===== src/rtl/byte_striping.sv =====
// Two-lane transmit striper: even words go to lane_0, odd words to lane_1, and each
// pair is presented together; a lone even word is flushed on lane_0 after an idle timeout.
module byte_striping #(
    parameter int TIMEOUT = 4
) (
    input  logic        clk,
    input  logic        reset_L,
    input  logic        valid_in,
    input  logic [31:0] data_in,
    output logic [31:0] lane_0,
    output logic        valid_0,
    output logic [31:0] lane_1,
    output logic        valid_1,
    output logic        busy
);

    typedef enum logic [0:0] {
        ST_EVEN = 1'b0,
        ST_HOLD = 1'b1
    } state_t;

    // TIMEOUT of 0 disables flushing; the compare value is then irrelevant.
    localparam logic       FLUSH_EN  = (TIMEOUT != 0);
    localparam logic [7:0] IDLE_LAST = (TIMEOUT == 0) ? 8'd0 : 8'(TIMEOUT - 1);

    state_t      state_r;
    state_t      state_s;
    logic [31:0] held_r;
    logic [31:0] held_s;
    logic [7:0]  idle_cnt_r;
    logic [7:0]  idle_cnt_s;
    logic [31:0] lane_0_r;
    logic [31:0] lane_0_s;
    logic [31:0] lane_1_r;
    logic [31:0] lane_1_s;
    logic        valid_0_r;
    logic        valid_0_s;
    logic        valid_1_r;
    logic        valid_1_s;
    logic        busy_r;

    // Next-state and output-event decode; pairing takes priority over the timeout flush.
    always_comb begin
        state_s    = state_r;
        held_s     = held_r;
        idle_cnt_s = idle_cnt_r;
        lane_0_s   = lane_0_r;
        lane_1_s   = lane_1_r;
        valid_0_s  = 1'b0;
        valid_1_s  = 1'b0;
        case (state_r)
            ST_EVEN: begin
                if (valid_in) begin
                    held_s     = data_in;
                    idle_cnt_s = 8'd0;
                    state_s    = ST_HOLD;
                end else begin
                    state_s = ST_EVEN;
                end
            end
            ST_HOLD: begin
                if (valid_in) begin
                    lane_0_s  = held_r;
                    lane_1_s  = data_in;
                    valid_0_s = 1'b1;
                    valid_1_s = 1'b1;
                    state_s   = ST_EVEN;
                end else if (FLUSH_EN && (idle_cnt_r == IDLE_LAST)) begin
                    lane_0_s  = held_r;
                    valid_0_s = 1'b1;
                    state_s   = ST_EVEN;
                end else begin
                    // Saturate so a disabled timeout can never wrap into a flush.
                    if (idle_cnt_r != 8'hFF) begin
                        idle_cnt_s = idle_cnt_r + 8'd1;
                    end else begin
                        idle_cnt_s = idle_cnt_r;
                    end
                    state_s = ST_HOLD;
                end
            end
            default: begin
                state_s    = ST_EVEN;
                idle_cnt_s = 8'd0;
            end
        endcase
    end

    // State and output registers with synchronous active-low reset.
    always_ff @(posedge clk) begin
        if (!reset_L) begin
            state_r    <= ST_EVEN;
            held_r     <= 32'd0;
            idle_cnt_r <= 8'd0;
            lane_0_r   <= 32'd0;
            lane_1_r   <= 32'd0;
            valid_0_r  <= 1'b0;
            valid_1_r  <= 1'b0;
            busy_r     <= 1'b0;
        end else begin
            state_r    <= state_s;
            held_r     <= held_s;
            idle_cnt_r <= idle_cnt_s;
            lane_0_r   <= lane_0_s;
            lane_1_r   <= lane_1_s;
            valid_0_r  <= valid_0_s;
            valid_1_r  <= valid_1_s;
            busy_r     <= (state_s == ST_HOLD);
        end
    end

    assign lane_0  = lane_0_r;
    assign lane_1  = lane_1_r;
    assign valid_0 = valid_0_r;
    assign valid_1 = valid_1_r;
    assign busy    = busy_r;

endmodule


===== config.mk =====
export PLATFORM = asap7
export DESIGN_NAME = byte_striping
export DESIGN_NICKNAME = d
export VERILOG_FILES = /design/src/rtl/byte_striping.sv
export SDC_FILE = /design/constraint.sdc
export NUM_CORES = 1
export LEC_CHECK = 0
export BUFFER_PORTS_ARGS = -buffer_cell BUFx2_ASAP7_75t_R
export CAP_MARGIN = 20
export CORE_MARGIN = 1.2
export CORE_UTILIZATION = 40
export CORNER = BC
export DETAILED_ROUTE_END_ITERATION = 6
export GPL_TIMING_DRIVEN = 0
export PLACE_DENSITY = 0.75
export SYNTH_ARGS = -nofsm -noshare
export SYNTH_HDL_FRONTEND = slang
export SYNTH_SLANG_ARGS = --single-unit
export TNS_END_PERCENT = 30

===== constraint.sdc =====
# times in ps, capacitances in fF
create_clock -name clk -period 260 [get_ports clk]
set_clock_uncertainty 10 [all_clocks]
set_input_delay 65 -clock clk [delete_from_list [all_inputs] [get_ports clk]]
set_output_delay 65 -clock clk [all_outputs]
set_load 0.5 [all_outputs]

# --- Word-level counts from Yosys, hierarchy flattened ---
# Index checks and enable logic that the tools add are counted.
totals:
  ff_bits: 107
  wordCells: 34
  out_inout_bits: 67
classes:
  n_bitwise: 1
  n_addsub: 1
  n_eq_ne: 6
  reduce_logical: 6
  mux: 13
ops:
  columns: ["cell", "n"]
  rows:
  - ["$mux W32", 2]
  - ["$mux W8", 4]
  - ["$pmux W8 S2", 1]
  - ["$add A8 B1 Y8 const B", 1]
  - ["$eq A8 B2 Y1 const B", 1]
  - ["$ne A8 B8 Y1 const B", 1]
  - ["$reduce_and A2 Y1", 4]
  - ["$ne A2 B2 Y1 const B", 3]
  - ["$mux W1", 5]
  - ["$reduce_and A4 Y1", 1]
  - ["$ne A2 B1 Y1 const B", 1]
  - ["$pmux W1 S2", 1]
  - ["$reduce_bool A2 Y1", 1]
  - ["$not A1 Y1", 1]

# --- Longest topological paths before layout ---
# Gate-level depths: netlist of run 1.
depth:
  word_depth: 5
  depth_mapped: 7
  ltp_nobuf: 5

# --- Worst setup path before layout of run 1 ---
# Ideal clock, no wire load.
synth_timing:
  path_kind: "register -> register"
  from: "register idle_cnt_r[5]"
  to: "register lane_0_r[22], in the netlist lane_0[22]"
  n_path_buf: 3
  synth_period_minus_slack_ps: 214.0
  path_stages_with_launch: 8
  t_required_ps: 234.8
  slack_ps: 46.0
  setup_time_ps: 15.2
  arrival_time_ps: 188.9
  cell_sequence: "DFFHQNx1 > AND4x2 > AND3x1 > AO32x1 > BUFx2 > BUFx4f > BUFx3 > OA211x2"
synth_between:
  elab_chain_cells: 3
synth_rtl:
  columns: ["element", "line_no", "source"]
  rows:
  - ["start, declared", "30", "logic [7:0] idle_cnt_r;"]
  - ["start signal, assigned", "103", "idle_cnt_r <= idle_cnt_s;"]
  - ["$eq A8 B2 Y1", "68", "end else if (FLUSH_EN && (idle_cnt_r == IDLE_LAST)) begin"]
  - ["$reduce_bool A2 Y1 (no line)", null, null]
  - ["$reduce_and A2 Y1 (no line)", null, null]
  - ["end signal, assigned", "104", "lane_0_r <= lane_0_s;"]
  - ["end, declared", "32", "logic [31:0] lane_0_r;"]
# No other way between the ends.
# A chain may end at the register's enable or synchronous reset.

# --- Worst setup path after layout of run 1 ---
layout_timing:
  from: "register busy_r, in the netlist busy"
  to: "output port busy"
layout_rtl:
  columns: ["element", "line_no", "source"]
  rows:
  - ["start, declared", "40", "logic busy_r;"]
  - ["start signal, assigned", "108", "busy_r <= (state_s == ST_HOLD);"]
  - ["end, declared", "14", "output logic busy"]
# No word-level cell between the ends.

==> metrics.md, run 1 <==
| Metric | Value |
|---|---|
| Nets | 606 |
| Seq cells post-synth | 107 |
| Num CTS Buffers | 9 |
| Antenna cells | 0 |
| Finished Layout Cells | 666 |
| Leakage | 46.2 nW |
| DRC viols | 0 |
| GR Overflow Total | 0 |
| CP Data Required Time | 185 ps |
| Power Total | 1.25 mW |
| Worst path cell trace | INVx2, BUFx2, BUFx2 |
| Yosys top cell by area | DFFHQNx1 |
| Part of the cycle the worst path needs | 97.1% |
| CTS tree | built |
| Core Rows | 45 |
| IO Count | 102 |
| Largest net degree at the start of global routing | 18 |
| Post_cts resized | 0 |
| DIE HEIGHT | 14.8 um |
| Seq pwr share | 55.4% |
| MaxCap Viol Count | 0 |
| Fin util | 49.0% |
| Vias in the first global route | 4325 |
| WP data arrival | 177 ps |
| Comb pwr share | 16.5% |
| Hold Buf Count CTS | 0 |
| Core area | 150 um^2 |
| Unique masters post-synth | 28 |
| Sequential share of the synthesized area | 50.4% |
| IO buf count | 101 |
| Switching power total | 0.334 mW |
| Capturing element type of the critical path | primary output |
| Worst setup SP type | flop |
| Proportion of layout cells with a drive suffix above 1 | 46.9% |
| Synth cell count leaders | DFFHQNx1, OA211x2, INVx1 |
| F_max | 3960 MHz |
| Min Tclk post-route | 252 ps |
| RSZ-0062 raised after global routing | false |
| Setup total negative slack | 0 ps |
| Library cell with the highest instance count after synthesis | DFFHQNx1 |
| Mapped Cells | 459 |
| Final Max Slew Viols | 0 |
| Worst-skew pair later-pin latency | 51 ps |
| CTS root buffer | BUFx4 |
| Internal power | 0.915 mW |
| Top fanout value on the critical path | 10 |
| Synthesized area per cell | 0.135 um^2 |
| Die X-Extent | 14.8 um |
| Total wire length | 1.35 mm |
| Worst-case clock buffer depth | 2 |
| Area added between synthesis and finish | 18.9% |
| Relative slew slack | 81.3% |
| Area of the mapped netlist | 61.9 um^2 |
| DP Cell Count | 650 |
| Post-CTS Setup Repair Bufs | 0 |
| YS warnings | 1 |
| Status | completed |
| Worst-margin pin slew | 59.9 ps |
| Tot GR Track Use | 7.39% |
| Fillers | 766 |
| DR pass1 iterations | 4 |
| Synth Net Count | 494 |
| Post-synthesis async set-or-reset flop share | 0% |
| Share of the synthesized area in the top cell type | 50.4% |
| Top cell by count, worst path | BUFx2 |
| # clock sinks | 107 |
| Total vias in the final route | 4553 |
| Synth Flop Type | DFFHQNx1 |
| Starting Density | 41.2% |
| Final GP Congestion | 0.571 |
| Antenna-violating nets left | 0 |
| Routed vias/inst | 6.84 |
| Sw frac | 26.7% |
| Dpl hpwl | 1.02 mm |
| Final Setup Violations | 0 |
| Cell Pwr Density | 17000 nW/um^2 |
| H-Tree Depth | 3 |
| VDD IR max | 4540 uV |
| First-pass GRT wire length | 2.12 mm |
| Die area | 220 um^2 |
| Final Hold Fails | 0 |
| Crit Path Category | reg2out |
| Crit-path slowest cell | DFFHQNx1 |
| WL/cell | 2.02 um |
| CP peak stage delay | 54 ps |
| Power share of the clock group | 28.1% |
| Clock slew at reported path FFs | 26 ps |
| Initial DRC Count | 98 |
| Ranking of synthesized cells by area | DFFHQNx1, OA211x2, NAND2x1, INVx1, AO21x1 |
| Min-Delay Path Class | in2reg |
sequential cells by signal (all words and copies together) (netlist names):
signal / count
idle_cnt_r: 8
held_r: 32
valid_0: 1
lane_0: 32
lane_1: 32
valid_1: 1
busy: 1
critical path, delay by kind of cell (launching register included):
kind,cells,cell delay [ps]
buf+inv,3,70
flops,1,54
cells in the final DEF (no fill, tap or decap), types with 5 or more instances in the layout:
cell      netlist  layout
INVx1          75      75
AND3x1          5       5
AO21x1         34      34
BUFx4           0       9
BUFx3           6       6
NOR2x1          6       6
OA211x2        99      99
BUFx2          29     131
DFFHQNx1      107     107
NAND2x1        69      69
stage by stage:
| step | hold slack, ps | instance area [um^2] | setup slack (ps) |
|---|---|---|---|
| 2_1_floorplan | 38.4 | 61.9 | 46.0 |
| 3_3_place_gp | 39.7 | 71.9 | 22.7 |
| 3_5_place_dp | 40.0 | 71.9 | 21.0 |
| 4_1_cts | 23.0 | 73.6 | 7.98 |
| 5_1_grt | 21.1 | 73.6 | 2.12 |
| 6_report | 23.2 | 73.6 | 7.64 |
layer usage:
metal  GRT usage (%)  wire [um]  up-vias
M5              3.53         89        0
M6                 0          0        0
M7                 0          0        -
M4              2.28        102       90
M3              14.8        640      269
M1                 -          -     1761
M2              15.4        513     2433
power groups by stage:
stage	sequential, mW	combinational [mW]	clock [mW]
global route	0.694	0.217	0.367
floorplan	0.715	0.146	0
global placement	0.716	0.204	0
finish	0.692	0.206	0.351
detailed placement	0.717	0.207	0
CTS	0.692	0.207	0.353
cells by family after synthesis:
logic type             Yosys count  share of synthesized area, %
AO/OA/AOI/OAI                  145                          25.7
buffers and inverters          114                          10.3
AND/OR/NAND/NOR                 93                          13.6
flip-flops                     107                          50.4
path summary, 6_finish.rpt:
| kind | start | to | slack (ps) | cells past startpoint |
|---|---|---|---|---|
| setup reg to reg | idle_cnt_r[5] | lane_0[3] | 30 | 7 |
| setup / recovery | busy | busy | 8 | 3 |
| hold reg to reg | idle_cnt_r[3] | idle_cnt_r[3] | 41 | 2 |
| hold / removal | data_in[28] | held_r[28] | 23 | 2 |
layout make-up:
cell class / count / area, um^2 / share of cell area, %
Sequential cell: 107 / 31.2 / 42.4
Tap cell: 90 / 2.62 / 3.57
Clock inverter: 4 / 0.394 / 0.535
Timing Repair Buffer: 101 / 7.36 / 10.0
Inverter: 76 / 3.34 / 4.54
Multi-Input combinational cell: 238 / 24.3 / 33.1
Buffer: 38 / 3.02 / 4.10
Clock buffer: 12 / 1.34 / 1.82
Note: power is estimated with default switching activity, not from simulation.
==> run 2, diff against run 1 <==
CORE_UTILIZATION = 55   (was 40)
HOLD_SLACK_MARGIN = 15.0   (was not set)
PLACE_DENSITY = 0.93   (was 0.75)
==> metrics.md, run 2 (same netlist as run 1, synthesis figures left out) <==
| Metric | Value |
|---|---|
| Cell Pwr Density | 17700 nW/um^2 |
| Total vias in the final route | 4588 |
| Core area | 108 um^2 |
| Routed vias/inst | 7.05 |
| Sw frac | 24.8% |
| Internal power | 0.978 mW |
| Core Rows | 38 |
| Seq pwr share | 53.4% |
| First-pass GRT wire length | 2.04 mm |
| GR Overflow Total | 0 |
| Hold Buf Count CTS | 0 |
| WP data arrival | 178 ps |
| CTS tree | built |
| Starting Density | 57.3% |
| Dpl hpwl | 991 um |
| Placement Setup Slack | 20.0 ps |
| Top fanout value on the critical path | 10 |
| H-Tree Depth | 3 |
| CP Data Required Time | 185 ps |
| Min Tclk post-route | 253 ps |
| Final GP Congestion | 0.561 |
| Comb pwr share | 15.8% |
| Post-CTS Setup Repair Bufs | 0 |
| Initial DRC Count | 140 |
| Worst-case clock buffer depth | 2 |
| Min-Delay Path Class | in2reg |
| WL/cell | 2.01 um |
| DRC viols | 0 |
| Area added between synthesis and finish | 18.8% |
| Final Setup Violations | 0 |
| Power share of the clock group | 30.7% |
| Proportion of layout cells with a drive suffix above 1 | 47.0% |
| Switching power total | 0.322 mW |
| Antenna cells | 0 |
| # clock sinks | 107 |
| Vias in the first global route | 4325 |
| Crit Path Category | reg2out |
| Tot GR Track Use | 9.41% |
| CTS root buffer | BUFx2 |
| Die X-Extent | 13.0 um |
| Largest net degree at the start of global routing | 17 |
| Worst-skew pair later-pin latency | 52 ps |
| DIE HEIGHT | 13.0 um |
| Total wire length | 1.31 mm |
| Nets | 606 |
| IO Count | 102 |
| Fillers | 544 |
| Final Hold Fails | 0 |
| Most common cell after layout, fill and taps aside | BUFx2 |
| Worst setup SP type | flop |
| PnR worst setup slack | 6.77 ps |
| Capturing element type of the critical path | primary output |
| Final instance area | 73.6 um^2 |
| Status | completed |
| Setup total negative slack | 0 ps |
| MaxCap Viol Count | 0 |
| Relative slew slack | 81.0% |
| Antenna-violating nets left | 0 |
| DR pass1 iterations | 4 |
| Fin util | 68.1% |
| Worst-margin pin slew | 60.8 ps |
| VDD IR max | 8760 uV |
| RSZ-0062 raised after global routing | false |
| Part of the cycle the worst path needs | 97.4% |
| Leakage | 46.7 nW |
| Die area | 169 um^2 |
| Placed Instance Area | 71.5 um^2 |
| Clock slew at reported path FFs | 36 ps |
| Final Max Slew Viols | 0 |
| IO buf count | 101 |
| F_max | 3950 MHz |
| Num CTS Buffers | 9 |
| Most frequent cells in the layout | BUFx2, DFFHQNx1, OA211x2 |
## run 2: final timing paths
| check | startpoint | to | slack (ps) | depth (start not counted) |
|---|---|---|---|---|
| max reg2reg | idle_cnt_r[5] | lane_0[23] | 26 | 7 |
| min | data_in[4] | held_r[4] | 21 | 2 |
| max | busy | busy | 7 | 3 |
| min reg2reg | lane_0[25] | lane_0[25] | 43 | 2 |
## run 2: stage by stage
| stage | std cells | hold WS, ps | total power [mW] |
|---|---|---|---|
| after global routing | 651 | 17.5 | 1.33 |
| after global placement | 636 | 39.5 | 0.918 |
| after CTS | 651 | 21.1 | 1.30 |
| after floorplan | 459 | 38.4 | 0.861 |
| final | 651 | 21.4 | 1.30 |
| after detailed placement | 636 | 40.5 | 0.922 |
## run 2: routing by layer
layer	vias to the layer above	track usage, %	wire length, um	part of all wire, %
M7	-	0	0	0
M6	0	0	0	0
M5	0	3.58	67	5.1
M4	80	2.96	144	11
M3	337	19.5	641	49
M2	2411	19.8	456	35
M1	1760	-	-	-
## run 2: final cells by class
cell class	instances	area, um^2	share of cell area [%]
Buffer	38	3.02	4.10
Clock buffer	14	2.00	2.72
Clock inverter	1	0.0729	0.0991
Inverter	76	3.34	4.54
Multi-Input combinational cell	238	24.3	33.1
Sequential cell	107	31.2	42.4
Tap cell	76	2.22	3.01
Timing Repair Buffer	101	7.36	10.0
## run 2: what timing repair did
item	in CTS	in global routing
endpoints found under the hold margin	0	0
gates resized for setup	0	1
setup endpoints to repair	0	1
## run 2: worst max-delay path, cell delays in order (launching register included)
cell and delay (ps):
DFFHQNx2 58, INVx2 21, BUFx2 28, BUFx2 18
## run 2: power groups by stage
| stage | Sequential (mW) | Combinational [mW] | Clock (mW) |
|---|---|---|---|
| floorplan | 0.715 | 0.146 | 0 |
| global placement | 0.716 | 0.202 | 0 |
| detailed placement | 0.717 | 0.205 | 0 |
| CTS | 0.694 | 0.206 | 0.399 |
| global route | 0.697 | 0.215 | 0.418 |
| finish | 0.694 | 0.206 | 0.400 |
